--- src/rtl/cpu_mem_pkg.sv ---
// Shared types and default widths for the unified memory-port arbiter.
package cpu_mem_pkg;
  localparam int ADDR_W_DEF = 32;
  localparam int DATA_W_DEF = 32;

  typedef enum logic [1:0] {
    IDLE    = 2'd0,
    BUSY_IF = 2'd1,
    BUSY_D  = 2'd2
  } arb_state_t;

  typedef enum logic [1:0] {
    OWN_NONE = 2'd0,
    OWN_IF   = 2'd1,
    OWN_D    = 2'd2
  } owner_t;
endpackage

--- src/rtl/mem_port_arbiter_if.sv ---
// Fetch, load/store and memory-port signals of the arbiter; bus_err exists only
// when ARB_TIMEOUT_EN is defined. slave = arbiter view, master = surrounding logic.
interface mem_port_arbiter_if #(
  parameter int ADDR_W = 32,
  parameter int DATA_W = 32
);
  logic              if_req;
  logic [ADDR_W-1:0] if_addr;
  logic              if_ready;
  logic              if_rvalid;
  logic [DATA_W-1:0] if_rdata;

  logic                d_req;
  logic                d_we;
  logic [ADDR_W-1:0]   d_addr;
  logic [DATA_W-1:0]   d_wdata;
  logic [DATA_W/8-1:0] d_wstrb;
  logic                d_ready;
  logic                d_rvalid;
  logic [DATA_W-1:0]   d_rdata;

  logic                mem_req;
  logic                mem_we;
  logic [ADDR_W-1:0]   mem_addr;
  logic [DATA_W-1:0]   mem_wdata;
  logic [DATA_W/8-1:0] mem_wstrb;
  logic                mem_ack;
  logic [DATA_W-1:0]   mem_rdata;
`ifdef ARB_TIMEOUT_EN
  logic                bus_err;
`endif

  modport slave (
`ifdef ARB_TIMEOUT_EN
    output bus_err,
`endif
    input  if_req, if_addr,
    output if_ready, if_rvalid, if_rdata,
    input  d_req, d_we, d_addr, d_wdata, d_wstrb,
    output d_ready, d_rvalid, d_rdata,
    output mem_req, mem_we, mem_addr, mem_wdata, mem_wstrb,
    input  mem_ack, mem_rdata
  );

  modport master (
`ifdef ARB_TIMEOUT_EN
    input  bus_err,
`endif
    output if_req, if_addr,
    input  if_ready, if_rvalid, if_rdata,
    output d_req, d_we, d_addr, d_wdata, d_wstrb,
    input  d_ready, d_rvalid, d_rdata,
    input  mem_req, mem_we, mem_addr, mem_wdata, mem_wstrb,
    output mem_ack, mem_rdata
  );
endinterface

--- src/rtl/mem_arb_starve_ctr.sv ---
// Counts consecutive data grants taken while a fetch waits and decides whether
// the data side may still win the next arbitration.
module mem_arb_starve_ctr #(
  parameter int STARVE_MAX = 4
) (
  input  logic clk,
  input  logic rst,
  input  logic grant_d,
  input  logic grant_if,
  input  logic if_req,
  output logic allow_d
);
  localparam logic [3:0] CNT_MAX = 4'(STARVE_MAX);

  logic [3:0] starve_cnt;

  function automatic logic [3:0] sat_inc(input logic [3:0] v);
    return (v >= CNT_MAX) ? CNT_MAX : v + 4'd1;
  endfunction

  always_ff @(posedge clk or negedge rst) begin
    if (!rst) begin
      starve_cnt <= 4'd0;
    end else if (grant_d && if_req) begin
      starve_cnt <= sat_inc(starve_cnt);
    end else if (grant_d || grant_if) begin
      starve_cnt <= 4'd0;
    end
  end

  assign allow_d = !if_req || (starve_cnt < CNT_MAX);
endmodule

--- src/rtl/mem_port_arbiter.sv ---
// Arbitrates the unified memory port between fetch and load/store requesters.
// Optional watchdog with bus_err pulse is enabled by defining ARB_TIMEOUT_EN.
module mem_port_arbiter
  import cpu_mem_pkg::*;
#(
  parameter int ADDR_W      = ADDR_W_DEF,
  parameter int DATA_W      = DATA_W_DEF,
  parameter int STARVE_MAX  = 4,
  parameter int TIMEOUT_CYC = 256
) (
  input logic               clk,
  input logic               rst,
  mem_port_arbiter_if.slave bus
);
  if (STARVE_MAX < 1 || STARVE_MAX > 15 || TIMEOUT_CYC < 1 || TIMEOUT_CYC > 65535 ||
      $bits(bus.mem_addr) != ADDR_W || $bits(bus.mem_rdata) != DATA_W) begin : g_bad_cfg
    $error("mem_port_arbiter: parameter out of range or interface width mismatch");
  end

  arb_state_t        state;
  owner_t            owner;
  logic              allow_d;
  logic              grant_d;
  logic              grant_if;
  logic              done;
  logic [DATA_W-1:0] done_data;

  // Readies are gated by reset so every output reads 0 while rst is low.
  assign grant_d     = rst && (state == IDLE) && bus.d_req && allow_d;
  assign grant_if    = rst && (state == IDLE) && bus.if_req && !grant_d;
  assign bus.d_ready  = grant_d;
  assign bus.if_ready = grant_if;

  mem_arb_starve_ctr #(
    .STARVE_MAX(STARVE_MAX)
  ) u_starve (
    .clk     (clk),
    .rst     (rst),
    .grant_d (grant_d),
    .grant_if(grant_if),
    .if_req  (bus.if_req),
    .allow_d (allow_d)
  );

`ifdef ARB_TIMEOUT_EN
  localparam logic [15:0] WD_LAST = 16'(TIMEOUT_CYC - 1);

  logic [15:0] wd;
  logic        timed_out;

  always_ff @(posedge clk or negedge rst) begin
    if (!rst) begin
      wd <= 16'd0;
    end else if (state == IDLE) begin
      wd <= 16'd0;
    end else begin
      wd <= wd + 16'd1;
    end
  end
`endif

  // A same-cycle mem_ack takes precedence over watchdog expiry.
  always_comb begin
    done      = 1'b0;
    done_data = bus.mem_we ? {DATA_W{1'b0}} : bus.mem_rdata;
`ifdef ARB_TIMEOUT_EN
    timed_out = 1'b0;
`endif
    if (state != IDLE) begin
      if (bus.mem_ack) begin
        done = 1'b1;
`ifdef ARB_TIMEOUT_EN
      end else if (wd == WD_LAST) begin
        done      = 1'b1;
        timed_out = 1'b1;
        done_data = {DATA_W{1'b0}};
`endif
      end
    end
  end

  always_ff @(posedge clk or negedge rst) begin
    if (!rst) begin
      state         <= IDLE;
      owner         <= OWN_NONE;
      bus.mem_req   <= 1'b0;
      bus.mem_we    <= 1'b0;
      bus.mem_addr  <= {ADDR_W{1'b0}};
      bus.mem_wdata <= {DATA_W{1'b0}};
      bus.mem_wstrb <= {(DATA_W/8){1'b0}};
      bus.if_rvalid <= 1'b0;
      bus.if_rdata  <= {DATA_W{1'b0}};
      bus.d_rvalid  <= 1'b0;
      bus.d_rdata   <= {DATA_W{1'b0}};
`ifdef ARB_TIMEOUT_EN
      bus.bus_err   <= 1'b0;
`endif
    end else begin
      bus.if_rvalid <= 1'b0;
      bus.d_rvalid  <= 1'b0;
`ifdef ARB_TIMEOUT_EN
      bus.bus_err   <= 1'b0;
`endif
      unique case (state)
        IDLE: begin
          if (grant_d) begin
            state         <= BUSY_D;
            owner         <= OWN_D;
            bus.mem_req   <= 1'b1;
            bus.mem_we    <= bus.d_we;
            bus.mem_addr  <= bus.d_addr;
            bus.mem_wdata <= bus.d_wdata;
            bus.mem_wstrb <= bus.d_we ? bus.d_wstrb : {(DATA_W/8){1'b0}};
          end else if (grant_if) begin
            state         <= BUSY_IF;
            owner         <= OWN_IF;
            bus.mem_req   <= 1'b1;
            bus.mem_we    <= 1'b0;
            bus.mem_addr  <= bus.if_addr;
            bus.mem_wdata <= {DATA_W{1'b0}};
            bus.mem_wstrb <= {(DATA_W/8){1'b0}};
          end
        end
        BUSY_IF, BUSY_D: begin
          if (done) begin
            state       <= IDLE;
            owner       <= OWN_NONE;
            bus.mem_req <= 1'b0;
            if (owner == OWN_IF) begin
              bus.if_rvalid <= 1'b1;
              bus.if_rdata  <= done_data;
            end else begin
              bus.d_rvalid  <= 1'b1;
              bus.d_rdata   <= done_data;
            end
`ifdef ARB_TIMEOUT_EN
            bus.bus_err <= timed_out;
`endif
          end
        end
        default: begin
          state <= IDLE;
          owner <= OWN_NONE;
        end
      endcase
    end
  end
endmodule
--- src/flat_wrapper.sv ---
// flat-port wrapper written by rule: the top's interface ports become plain ports
module mem_port_arbiter_flat import cpu_mem_pkg::*;
#(
  parameter int ADDR_W      = ADDR_W_DEF,
  parameter int DATA_W      = DATA_W_DEF,
  parameter int STARVE_MAX  = 4,
  parameter int TIMEOUT_CYC = 256
)
  (clk, rst, bus_if_req, bus_if_addr, bus_if_ready, bus_if_rvalid, bus_if_rdata, bus_d_req, bus_d_we, bus_d_addr, bus_d_wdata, bus_d_wstrb, bus_d_ready, bus_d_rvalid, bus_d_rdata, bus_mem_req, bus_mem_we, bus_mem_addr, bus_mem_wdata, bus_mem_wstrb, bus_mem_ack, bus_mem_rdata);
  mem_port_arbiter_if #(.ADDR_W(ADDR_W), .DATA_W(DATA_W)) bus_i ();
  input logic clk;
  input logic rst;
  input wire logic [$bits(bus_i.if_req)-1:0] bus_if_req;
  input wire logic [$bits(bus_i.if_addr)-1:0] bus_if_addr;
  output wire logic [$bits(bus_i.if_ready)-1:0] bus_if_ready;
  output wire logic [$bits(bus_i.if_rvalid)-1:0] bus_if_rvalid;
  output wire logic [$bits(bus_i.if_rdata)-1:0] bus_if_rdata;
  input wire logic [$bits(bus_i.d_req)-1:0] bus_d_req;
  input wire logic [$bits(bus_i.d_we)-1:0] bus_d_we;
  input wire logic [$bits(bus_i.d_addr)-1:0] bus_d_addr;
  input wire logic [$bits(bus_i.d_wdata)-1:0] bus_d_wdata;
  input wire logic [$bits(bus_i.d_wstrb)-1:0] bus_d_wstrb;
  output wire logic [$bits(bus_i.d_ready)-1:0] bus_d_ready;
  output wire logic [$bits(bus_i.d_rvalid)-1:0] bus_d_rvalid;
  output wire logic [$bits(bus_i.d_rdata)-1:0] bus_d_rdata;
  output wire logic [$bits(bus_i.mem_req)-1:0] bus_mem_req;
  output wire logic [$bits(bus_i.mem_we)-1:0] bus_mem_we;
  output wire logic [$bits(bus_i.mem_addr)-1:0] bus_mem_addr;
  output wire logic [$bits(bus_i.mem_wdata)-1:0] bus_mem_wdata;
  output wire logic [$bits(bus_i.mem_wstrb)-1:0] bus_mem_wstrb;
  input wire logic [$bits(bus_i.mem_ack)-1:0] bus_mem_ack;
  input wire logic [$bits(bus_i.mem_rdata)-1:0] bus_mem_rdata;
  assign bus_i.if_req = bus_if_req;
  assign bus_i.if_addr = bus_if_addr;
  assign bus_if_ready = bus_i.if_ready;
  assign bus_if_rvalid = bus_i.if_rvalid;
  assign bus_if_rdata = bus_i.if_rdata;
  assign bus_i.d_req = bus_d_req;
  assign bus_i.d_we = bus_d_we;
  assign bus_i.d_addr = bus_d_addr;
  assign bus_i.d_wdata = bus_d_wdata;
  assign bus_i.d_wstrb = bus_d_wstrb;
  assign bus_d_ready = bus_i.d_ready;
  assign bus_d_rvalid = bus_i.d_rvalid;
  assign bus_d_rdata = bus_i.d_rdata;
  assign bus_mem_req = bus_i.mem_req;
  assign bus_mem_we = bus_i.mem_we;
  assign bus_mem_addr = bus_i.mem_addr;
  assign bus_mem_wdata = bus_i.mem_wdata;
  assign bus_mem_wstrb = bus_i.mem_wstrb;
  assign bus_i.mem_ack = bus_mem_ack;
  assign bus_i.mem_rdata = bus_mem_rdata;
  mem_port_arbiter #(.ADDR_W(ADDR_W), .DATA_W(DATA_W), .STARVE_MAX(STARVE_MAX), .TIMEOUT_CYC(TIMEOUT_CYC)) u_core (.clk(clk), .rst(rst), .bus(bus_i));
endmodule
--- config.mk ---
export PLATFORM = asap7
export DESIGN_NAME = mem_port_arbiter_flat
export DESIGN_NICKNAME = d
export VERILOG_FILES = /design/src/rtl/cpu_mem_pkg.sv /design/src/rtl/mem_port_arbiter_if.sv /design/src/rtl/mem_arb_starve_ctr.sv /design/src/rtl/mem_port_arbiter.sv /design/src/flat_wrapper.sv
export SDC_FILE = /design/constraint.sdc
export NUM_CORES = 1
export LEC_CHECK = 0
export BUFFER_PORTS_ARGS = -buffer_cell BUFx3_ASAP7_75t_R
export CAP_MARGIN = 15
export CORE_MARGIN = 1.2
export CORE_UTILIZATION = 30
export CORNER = WC
export CTS_BUF_LIST = BUFx8_ASAP7_75t_R
export CTS_CLUSTER_SIZE = 25
export DETAILED_ROUTE_END_ITERATION = 10
export PLACE_DENSITY_LB_ADDON = 0.05
export SLEW_MARGIN = 20
export SYNTH_ARGS = -nofsm -noshare
export SYNTH_HDL_FRONTEND = slang
export SYNTH_SLANG_ARGS = --single-unit
--- constraint.sdc ---
# times in ps, capacitances in fF
create_clock -name clk -period 445 [get_ports clk]
set_input_delay 44.5 -clock clk [delete_from_list [all_inputs] [get_ports clk]]
set_output_delay 44.5 -clock clk [all_outputs]
set_load 5 [all_outputs]
--- asap7_excerpts/config.mk ---
# Excerpt of asap7/config.mk
# The design's config.mk overrides what is set with ?=.
export DONT_USE_CELLS          = *x1p*_ASAP7* *xp*_ASAP7*
export DONT_USE_CELLS          += SDF* ICG*
export MIN_ROUTING_LAYER       ?= M2
export MIN_CLK_ROUTING_LAYER   ?= M4
export MAX_ROUTING_LAYER       ?= M7
--- asap7_excerpts/tech.lef ---
# Excerpt of asap7/lef/asap7_tech_1x_201209.lef
LAYER M2
  TYPE ROUTING ;
  DIRECTION HORIZONTAL ;
  WIDTH 0.018 ;
  PITCH 0.045 0.036 ;
END M2
LAYER M3
  TYPE ROUTING ;
  DIRECTION VERTICAL ;
  PITCH 0.036 ;
  WIDTH 0.018 ;
END M3
LAYER M4
  TYPE ROUTING ;
  DIRECTION HORIZONTAL ;
  PITCH 0.048 ;
  WIDTH 0.024 ;
END M4
LAYER M5
  TYPE ROUTING ;
  DIRECTION VERTICAL ;
  PITCH 0.048 ;
  WIDTH 0.024 ;
END M5
LAYER M6
  TYPE ROUTING ;
  DIRECTION HORIZONTAL ;
  PITCH 0.064 ;
  WIDTH 0.032 ;
END M6
LAYER M7
  TYPE ROUTING ;
  DIRECTION VERTICAL ;
  PITCH 0.064 ;
  WIDTH 0.032 ;
  TYPE ROUTING ;
  DIRECTION VERTICAL ;
END M7
# Excerpt of asap7/lef/asap7sc7p5t_28_R_1x_220121a.lef
SITE asap7sc7p5t
  CLASS CORE ;
  SIZE 0.054 BY 0.270 ;
END asap7sc7p5t
--- asap7_excerpts/setRC.tcl ---
# Excerpt of asap7/setRC.tcl
# Resistance in kohm and capacitance in fF, per um of wire. Final timing uses extracted values instead.
set_layer_rc -layer M2 -resistance 4.62311E-02 -capacitance 1.84542E-01
set_layer_rc -layer M3 -resistance 3.63251E-02 -capacitance 1.53955E-01
set_layer_rc -layer M4 -resistance 2.03083E-02 -capacitance 1.89434E-01
set_layer_rc -layer M5 -resistance 1.93005E-02 -capacitance 1.71593E-01
set_layer_rc -layer M6 -resistance 1.18619E-02 -capacitance 1.76146E-01
set_layer_rc -layer M7 -resistance 1.25311E-02 -capacitance 1.47030E-01
set_wire_rc -signal -resistance 3.23151E-02 -capacitance 1.73323E-01
set_wire_rc -clock -resistance 5.13971E-02 -capacitance 1.44549E-01
--- asap7_excerpts/cells.lib ---
/* An excerpt, not the whole library; the values are those that the flow read. It holds, for a
   selection of cell families, the type with the most instances after synthesis. It also covers part
   of the worst setup path after synthesis. Delay tables are given for some arcs of that path, cut
   to the rows and columns near its slews and loads. Of an arc's conditions, only those that set its
   delay on the path are kept. The other tables are samples, cut to their first index points. All
   files have the units and conditions of the first. Other cells, attributes and tables are omitted.
   */
/* asap7/lib/NLDM/asap7sc7p5t_AO_RVT_SS_nldm_211120.lib.gz */
library (asap7sc7p5t_AO_RVT_SS_nldm_211120) {
  delay_model : table_lookup;
  capacitive_load_unit (1,ff);
  leakage_power_unit : "1pW";
  time_unit : "1ps";
  voltage_unit : "1V";
  nom_temperature : 100;
  nom_voltage : 0.63;
  operating_conditions (PVT_0P63V_100C) {
    process : 1;
    temperature : 100;
    voltage : 0.63;
  }
  lu_table_template (delay_template_7x7_x1) {
    variable_1 : input_net_transition;
    variable_2 : total_output_net_capacitance;
  }
  cell (AO21x1_ASAP7_75t_R) {
    area : 0.08748;
    leakage_power () {
      value : 1595.57;
    }
    pin (Y) {
      direction : output;
      function : "(A1 * A2) + (B)";
      timing () {
        related_pin : "B";
        timing_sense : positive_unate;
        timing_type : combinational;
        when : "(!A1 * A2)";
        cell_rise (delay_template_7x7_x1) {
          index_1 ("40, 80");
          index_2 ("0.72, 1.44, 2.88");
          values ( \
            "30.6768, 35.6699, 45.143", \
            "38.6171, 43.681, 53.1996" \
          );
        }
      }
    }
    pin (A1) {
      direction : input;
      capacitance : 0.514506;
    }
    pin (A2) {
      direction : input;
      capacitance : 0.528252;
    }
    pin (B) {
      direction : input;
      capacitance : 0.529141;
    }
  }
  cell (AOI21x1_ASAP7_75t_R) {
    area : 0.11664;
    pin (Y) {
      direction : output;
      function : "(!A1 * !B) + (!A2 * !B)";
      timing () {
        related_pin : "B";
        timing_sense : negative_unate;
        timing_type : combinational;
        when : "(A1 * !A2)";
        cell_fall (delay_template_7x7_x1) {
          index_1 ("40, 80, 160");
          index_2 ("0.36, 0.72, 1.44, 2.88");
          values ( \
            "16.5252, 19.1656, 23.3249, 30.1635", \
            "22.3744, 25.931, 31.9735, 41.4654", \
            "30.7902, 35.6054, 43.9406, 56.9606" \
          );
        }
      }
    }
    pin (A1) {
      direction : input;
      capacitance : 1.02945;
    }
    pin (A2) {
      direction : input;
      capacitance : 0.885352;
    }
    pin (B) {
      direction : input;
      capacitance : 1.06635;
    }
  }
  cell (AOI22x1_ASAP7_75t_R) {
    area : 0.1458;
    pin (Y) {
      direction : output;
      function : "(!A1 * !B1) + (!A1 * !B2) + (!A2 * !B1) + (!A2 * !B2)";
      timing () {
        related_pin : "B2";
        timing_sense : negative_unate;
        timing_type : combinational;
        when : "(!A1 * A2 * B1)";
        cell_rise (delay_template_7x7_x1) {
          index_1 ("10, 20, 40");
          index_2 ("0.72, 1.44, 2.88");
          values ( \
            "19.0044, 23.7529, 33.0249", \
            "21.4683, 26.244, 35.5771", \
            "25.736, 31.018, 40.4859" \
          );
        }
      }
    }
    pin (A1) {
      direction : input;
      capacitance : 0.987656;
    }
    pin (A2) {
      direction : input;
      capacitance : 1.12209;
    }
    pin (B1) {
      direction : input;
      capacitance : 0.901128;
    }
    pin (B2) {
      direction : input;
      capacitance : 1.03835;
    }
  }
}
/* asap7/lib/NLDM/asap7sc7p5t_INVBUF_RVT_SS_nldm_220122.lib.gz */
library (asap7sc7p5t_INVBUF_RVT_SS_nldm_211120) {
  lu_table_template (delay_template_7x7_x1) {
    variable_1 : input_net_transition;
    variable_2 : total_output_net_capacitance;
  }
  cell (BUFx3_ASAP7_75t_R) {
    area : 0.08748;
    pin (Y) {
      direction : output;
      function : "A";
      timing () {
        related_pin : "A";
        timing_sense : positive_unate;
        timing_type : combinational;
        cell_rise (delay_template_7x7_x1) {
          index_1 ("10, 20, 40, 80");
          index_2 ("1.44, 2.88, 5.76, 11.52");
          values ( \
            "23.3848, 27.1437, 33.8478, 46.5008", \
            "27.1431, 30.8771, 37.5719, 50.2205", \
            "33.8486, 37.6256, 44.2903, 56.9299", \
            "43.5504, 47.4832, 54.324, 67.0602" \
          );
        }
      }
    }
    pin (A) {
      direction : input;
      capacitance : 0.587707;
    }
  }
  cell (INVx1_ASAP7_75t_R) {
    area : 0.04374;
    leakage_power () {
      value : 707.158;
    }
    pin (Y) {
      direction : output;
      function : "!A";
    }
    pin (A) {
      direction : input;
      capacitance : 0.578766;
    }
  }
}
/* asap7/lib/NLDM/asap7sc7p5t_SEQ_RVT_SS_nldm_220123.lib */
library (asap7sc7p5t_SEQ_RVT_SS_nldm_220123) {
  lu_table_template (delay_template_7x7) {
    variable_1 : input_net_transition;
    variable_2 : total_output_net_capacitance;
  }
  power_lut_template (passive_power_template_7x1) {
    variable_1 : input_transition_time;
  }
  cell (DFFASRHQNx1_ASAP7_75t_R) {
    area : 0.37908;
    leakage_power () {
      value : 4004.39;
    }
    pin (QN) {
      direction : output;
      function : "IQN";
      timing () {
        related_pin : "CLK";
        timing_sense : non_unate;
        timing_type : rising_edge;
        cell_fall (delay_template_7x7) {
          index_1 ("5, 10");
          index_2 ("1.44, 2.88, 5.76");
          values ( \
            "89.6984, 103.894, 124.444", \
            "91.5516, 105.75, 126.286" \
          );
        }
      }
    }
    pin (CLK) {
      direction : input;
      capacitance : 0.433982;
      internal_power () {
        when : "(!D * !RESETN * !SETN * !QN)";
        rise_power (passive_power_template_7x1) {
          index_1 ("5, 10");
          values ( \
            "0.212268, 0.210696" \
          );
        }
      }
    }
    pin (D) {
      direction : input;
      capacitance : 0.527811;
    }
    pin (RESETN) {
      direction : input;
      capacitance : 0.704025;
    }
    pin (SETN) {
      direction : input;
      capacitance : 1.02641;
    }
    ff (IQN,IQNN) {
      clear : "!SETN";
      clocked_on : "CLK";
      next_state : "!D";
      preset : "!RESETN";
    }
  }
}
/* asap7/lib/NLDM/asap7sc7p5t_SIMPLE_RVT_SS_nldm_211120.lib.gz */
library (asap7sc7p5t_SIMPLE_RVT_SS_nldm_211120) {
  lu_table_template (delay_template_7x7_x1) {
    variable_1 : input_net_transition;
    variable_2 : total_output_net_capacitance;
  }
  cell (NAND2x1_ASAP7_75t_R) {
    area : 0.08748;
    leakage_power () {
      value : 1019.9;
    }
    pin (Y) {
      direction : output;
      function : "(!A) + (!B)";
    }
    pin (A) {
      direction : input;
      capacitance : 0.924899;
    }
    pin (B) {
      direction : input;
      capacitance : 0.924444;
    }
  }
  cell (NAND3x2_ASAP7_75t_R) {
    area : 0.2916;
    pin (Y) {
      direction : output;
      function : "(!A) + (!B) + (!C)";
      timing () {
        related_pin : "B";
        timing_sense : negative_unate;
        timing_type : combinational;
        cell_rise (delay_template_7x7_x1) {
          index_1 ("20, 40, 80");
          index_2 ("1.44, 2.88");
          values ( \
            "23.1316, 28.1018", \
            "30.3091, 35.4245", \
            "40.782, 47.8488" \
          );
        }
      }
    }
    pin (A) {
      direction : input;
      capacitance : 2.46724;
    }
    pin (B) {
      direction : input;
      capacitance : 2.40927;
    }
    pin (C) {
      direction : input;
      capacitance : 2.20627;
    }
  }
  cell (NOR2x1_ASAP7_75t_R) {
    area : 0.08748;
    leakage_power () {
      value : 1352.53;
    }
    pin (Y) {
      direction : output;
      function : "(!A * !B)";
    }
    pin (A) {
      direction : input;
      capacitance : 0.940205;
    }
    pin (B) {
      direction : input;
      capacitance : 0.955654;
    }
  }
}
The excerpt's cells in the synthesized netlist
{"cell_type": "INVx1", "n": 144, "total_area_um2": 6.299}
{"cell_type": "DFFASRHQNx1", "n": 141, "total_area_um2": 53.450}
{"cell_type": "AO21x1", "n": 67, "total_area_um2": 5.861}
{"cell_type": "NOR2x1", "n": 65, "total_area_um2": 5.686}
{"cell_type": "NAND2x1", "n": 35, "total_area_um2": 3.062}
{"cell_type": "AOI22x1", "n": 32, "total_area_um2": 4.666}
{"cell_type": "AOI21x1", "n": 32, "total_area_um2": 3.732}
{"cell_type": "BUFx3", "n": 16, "total_area_um2": 1.400}
{"cell_type": "NAND3x2", "n": 1, "total_area_um2": 0.292}
{"cell_type": "types not in the excerpt (16)", "n": 115, "total_area_um2": 11.868}
{"cell_type": "all cells", "n": 648, "total_area_um2": 96.315}

Worst setup path after synthesis, arc by arc
No wires, ideal clock.
{"block": "synth_launch", "path_kind": "register -> register", "launch_clk_at_ps": 0.0}
{"cell_type": "DFFASRHQNx1", "pins": "CLK to QN", "edge_in_out": "rise to fall", "in_slew_ps": 0.0, "load_fF": 4.80, "arc_delay_ps": 115.7}
{"cell_type": "NAND3x2", "pins": "B to Y", "edge_in_out": "fall to rise", "in_slew_ps": 78.0, "load_fF": 1.28, "arc_delay_ps": 39.5}
{"cell_type": "AO21x1", "pins": "B to Y", "edge_in_out": "rise to rise", "in_slew_ps": 40.3, "load_fF": 0.59, "arc_delay_ps": 29.8}
{"cell_type": "BUFx3", "pins": "A to Y", "edge_in_out": "rise to rise", "in_slew_ps": 15.7, "load_fF": 3.56, "arc_delay_ps": 30.8}
{"cell_type": "BUFx3", "pins": "A to Y", "edge_in_out": "rise to rise", "in_slew_ps": 23.3, "load_fF": 4.84, "arc_delay_ps": 36.6}
{"cell_type": "BUFx3", "pins": "A to Y", "edge_in_out": "rise to rise", "in_slew_ps": 29.2, "load_fF": 10.66, "arc_delay_ps": 51.4}
{"cell_type": "AOI21x1", "pins": "B to Y", "edge_in_out": "rise to fall", "in_slew_ps": 56.3, "load_fF": 1.04, "arc_delay_ps": 24.1}
{"cell_type": "AOI22x1", "pins": "B2 to Y", "edge_in_out": "fall to rise", "in_slew_ps": 25.5, "load_fF": 0.53, "arc_delay_ps": 21.3}
{"block": "synth_path_end", "arrival_time_ps": 349.3, "required_time_ps": 405.1, "path_slack_ps": 55.7}

==> impl_metrics.tcl <==
set metrics [dict create \
    synth-xor-area-share 0.00167 \
    maxSlewViolCount 0 \
    cp-endpoint "bus_d_ready" \
    reg2reg_depth 6 \
    clkPwrFrac 0.178 \
    drtPass1Iterations 3 \
    viasPerCell 5.72 \
    drc 0 \
    num_vias 7487 \
    dp_hpwl_um 1860 \
    die_w_um 20.3 \
    wirelength_um 2520 \
    power_density_nw_per_um2 9460 \
    power_leakage_nw 1410 \
    endpoint_kind "output port" \
    wire_per_inst_um 1.93 \
    io_buffers 275 \
    comb_power_share 0.473 \
    synthSimpleGateAreaFrac 0.132 \
    synth_compound_area_frac 0.204 \
    synth_adder_area_share 0 \
    rrSetupSlack_ps 31 \
    cp_cell_sequence "NAND3x2 > AO211x2 > INVx5 > BUFx3" \
    grt_pass1_vias 7268 \
    crit_type "reg2out" \
    timing.rr.start "u_core.owner[0]" \
    cp_top_family "flip-flops" \
    slew_headroom 0.346 \
    design_area_um2 141 \
    grt_pass1_wl_um 3890 \
    final.min_clock_period_ps 423 \
    drt_iter0_markers 89 \
    worstSetupPathDepth 4 \
    p_sw_uw 527 \
    syn_to_final_growth_pct 46.7 \
    post_synth.cell_area_avg_um2 0.149 \
    synth_comb_area_leader "compound AO/OA/AOI/OAI gates" \
    crit_path_max_fanout 23 \
    finalWeightedCongestion 0.530 \
    startpoint "u_core.owner[0]" \
    final_core_util 0.451 \
    ys_types 25 \
    cts_tree "done" \
    min_period_over_period 0.950 \
    pin_count 276 \
    clk_pin_slew_ps 23 \
    final_cells 1308 \
    yosys_warnings 1 \
    cts_root_buffer "BUFx8" \
    dieHeight_um 20.3 \
    status "completed" \
    ir_drop_uv 2410 \
    clock_sinks 141 \
    yosys_register_bits 141 \
    cap_violations 0 \
    worst_pin_slew_ps 209 \
    finalClockSkew_ps 6.07 \
    cp_slowest_cell "DFFASRHQNx1" \
    crit_buf_inv 2 \
    fin_tns_setup_ps 0 \
    layout.nets 1304 \
    critPathArrivalTime_ps 378 \
    worst_hold_slack_ps 4.98 \
    cp_slowest_stage_delay_ps 113 \
    pwr-share-seq 0.350 \
    syn_area_um2 96.3 \
    dp_slack_ps 45.8 \
    power_mw 1.34 \
    track_usage 0.0747 \
    grt_max_degree 75 \
    start_kind "register" \
    yosysSeqAreaShare 0.555 \
    dieArea_um2 413 \
    clockBufferDepth 2 \
    ant_nets 0 \
    setup_violations 0 \
    placed_cell_area_um2 129 \
    fin_ws_ps 22.4 \
    htreeDepth 4 \
    start_util 0.307 \
    rsz0062_at_grt "false" \
    core-area_um2 314 \
    drive_gt1_frac 0.410 \
    dp_cells 1168 \
    cts-buffers-inserted 17 \
    row_count 65 \
    fmaxAchievable_ghz 2.37 \
    worstSkewPairLatency_ps 91 \
    switching_share 0.394 \
    hold_viol 0 \
    cp_data_required_time_ps 401 \
    rr_endpoint "u_core.bus.mem_addr[0]" \
    syn_inst 648 \
    overflow 0 \
    p_int_uw 809 \
    hold_path_class "in2reg" \
    diodes 0 \
]
## area by class of cell
type / count / area (um^2)
clock buffer: 20 / 3.50
clock inverter: 11 / 0.831
fill: 1719 / 172
inverter: 145 / 6.40
multi-input combinational: 315 / 32.6
sequential: 141 / 53.5
tap: 130 / 3.79
tie: 141 / 6.17
timing repair buffer: 405 / 34.6
## cell usage after synthesis
master       number  area, um^2
AOI21x1          32        3.73
NAND3x2           1       0.292
AO33x2            1       0.146
AND3x1            5       0.437
AO21x1           67        5.86
BUFx5             1       0.117
AOI22x1          32        4.67
INVx2             1      0.0583
BUFx2            24        1.75
AO22x2            9        1.31
AO32x1            5       0.583
AND4x1            2       0.204
DFFASRHQNx1     141        53.5
NAND2x1          35        3.06
AO22x1           24        3.15
NOR2x1           65        5.69
OR3x1             2       0.175
INVx1           144        6.30
BUFx3            16        1.40
AO211x2           1       0.233
TIEHIx1           1      0.0437
BUFx4f            4       0.467
BUFx6f            1       0.146
XOR2x2            1       0.160
AND2x2           33        2.89
## registers in the layout, summed over array words and instances (netlist names)
signal	count
u_core.bus.d_rdata	32
u_core.bus.if_rdata	32
u_core.bus.mem_addr	32
u_core.bus.mem_wdata	32
u_core.bus.mem_wstrb	4
u_core.u_starve.starve_cnt	3
u_core.owner	2
u_core.bus.d_rvalid	1
u_core.bus.if_rvalid	1
u_core.bus.mem_req	1
u_core.bus.mem_we	1
## what timing repair did
item / in CTS / in global routing
setup buffers: 2 / 0
setup endpoints to repair: 1 / 1
hold buffers: 107 / 0
endpoints found under the hold margin: 72 / 0
cloned: 0 / 0
gates resized for setup: 1 / 1
## power by group through the flow
stage	combinational [mW]	clock [mW]	sequential, mW
floorplan	0.403	0	0.465
global placement	0.609	0	0.474
detailed placement	0.609	0	0.473
CTS	0.640	0.244	0.469
global route	0.663	0.255	0.475
finish	0.632	0.238	0.468
## worst min path at each step
| stage | slack (ps) | cells past startpoint | startpoint | endpoint |
|---|---|---|---|---|
| after CTS | 0.6 | 3 | bus_d_req | u_core.owner[0] |
| after global routing | 0.8 | 3 | bus_d_req | u_core.owner[0] |
| after detailed placement | 80 | 2 | bus_d_wdata[22] | u_core.bus.mem_wdata[22] |
| after global placement | 80 | 2 | bus_d_wdata[22] | u_core.bus.mem_wdata[22] |
| after floorplan | 16 | 0 | rst | u_core.bus.d_rdata[0] |
| final | 5 | 3 | bus_d_req | u_core.owner[0] |
## layer usage
metal,vias up,track usage,wire length (um)
M3,410,0.139,1110
M5,2,0.0306,174
M6,0,0,0
M7,-,0,0
M1,2918,-,-
M2,4006,0.158,973
M4,151,0.0420,270
## cell families after synthesis
| group | Yosys count |
|---|---|
| AO/OA/AOI/OAI | 171 |
| XOR/XNOR | 1 |
| flip-flops | 141 |
| AND/OR/NAND/NOR | 143 |
| buffers and inverters | 191 |
| other | 1 |
## layout by cell type (no fill, tap or decap), drive strengths merged
master,count
AND2,33
AND3,5
AND4,2
AO21,67
AO211,1
AO22,33
AO32,5
AO33,1
AOI21,32
AOI22,32
BUF,425
DFFASRHQN,141
INV,156
NAND2,35
NAND3,1
NOR2,65
OR3,2
TIEHI,141
XOR2,1
## worst min-delay path, delay by kind of cell
family | cells | cell delay [ps]
compound gates | 1 | 39
buf+inv | 1 | 20
simple gates | 1 | 14
(Power assumes the default switching activity.)
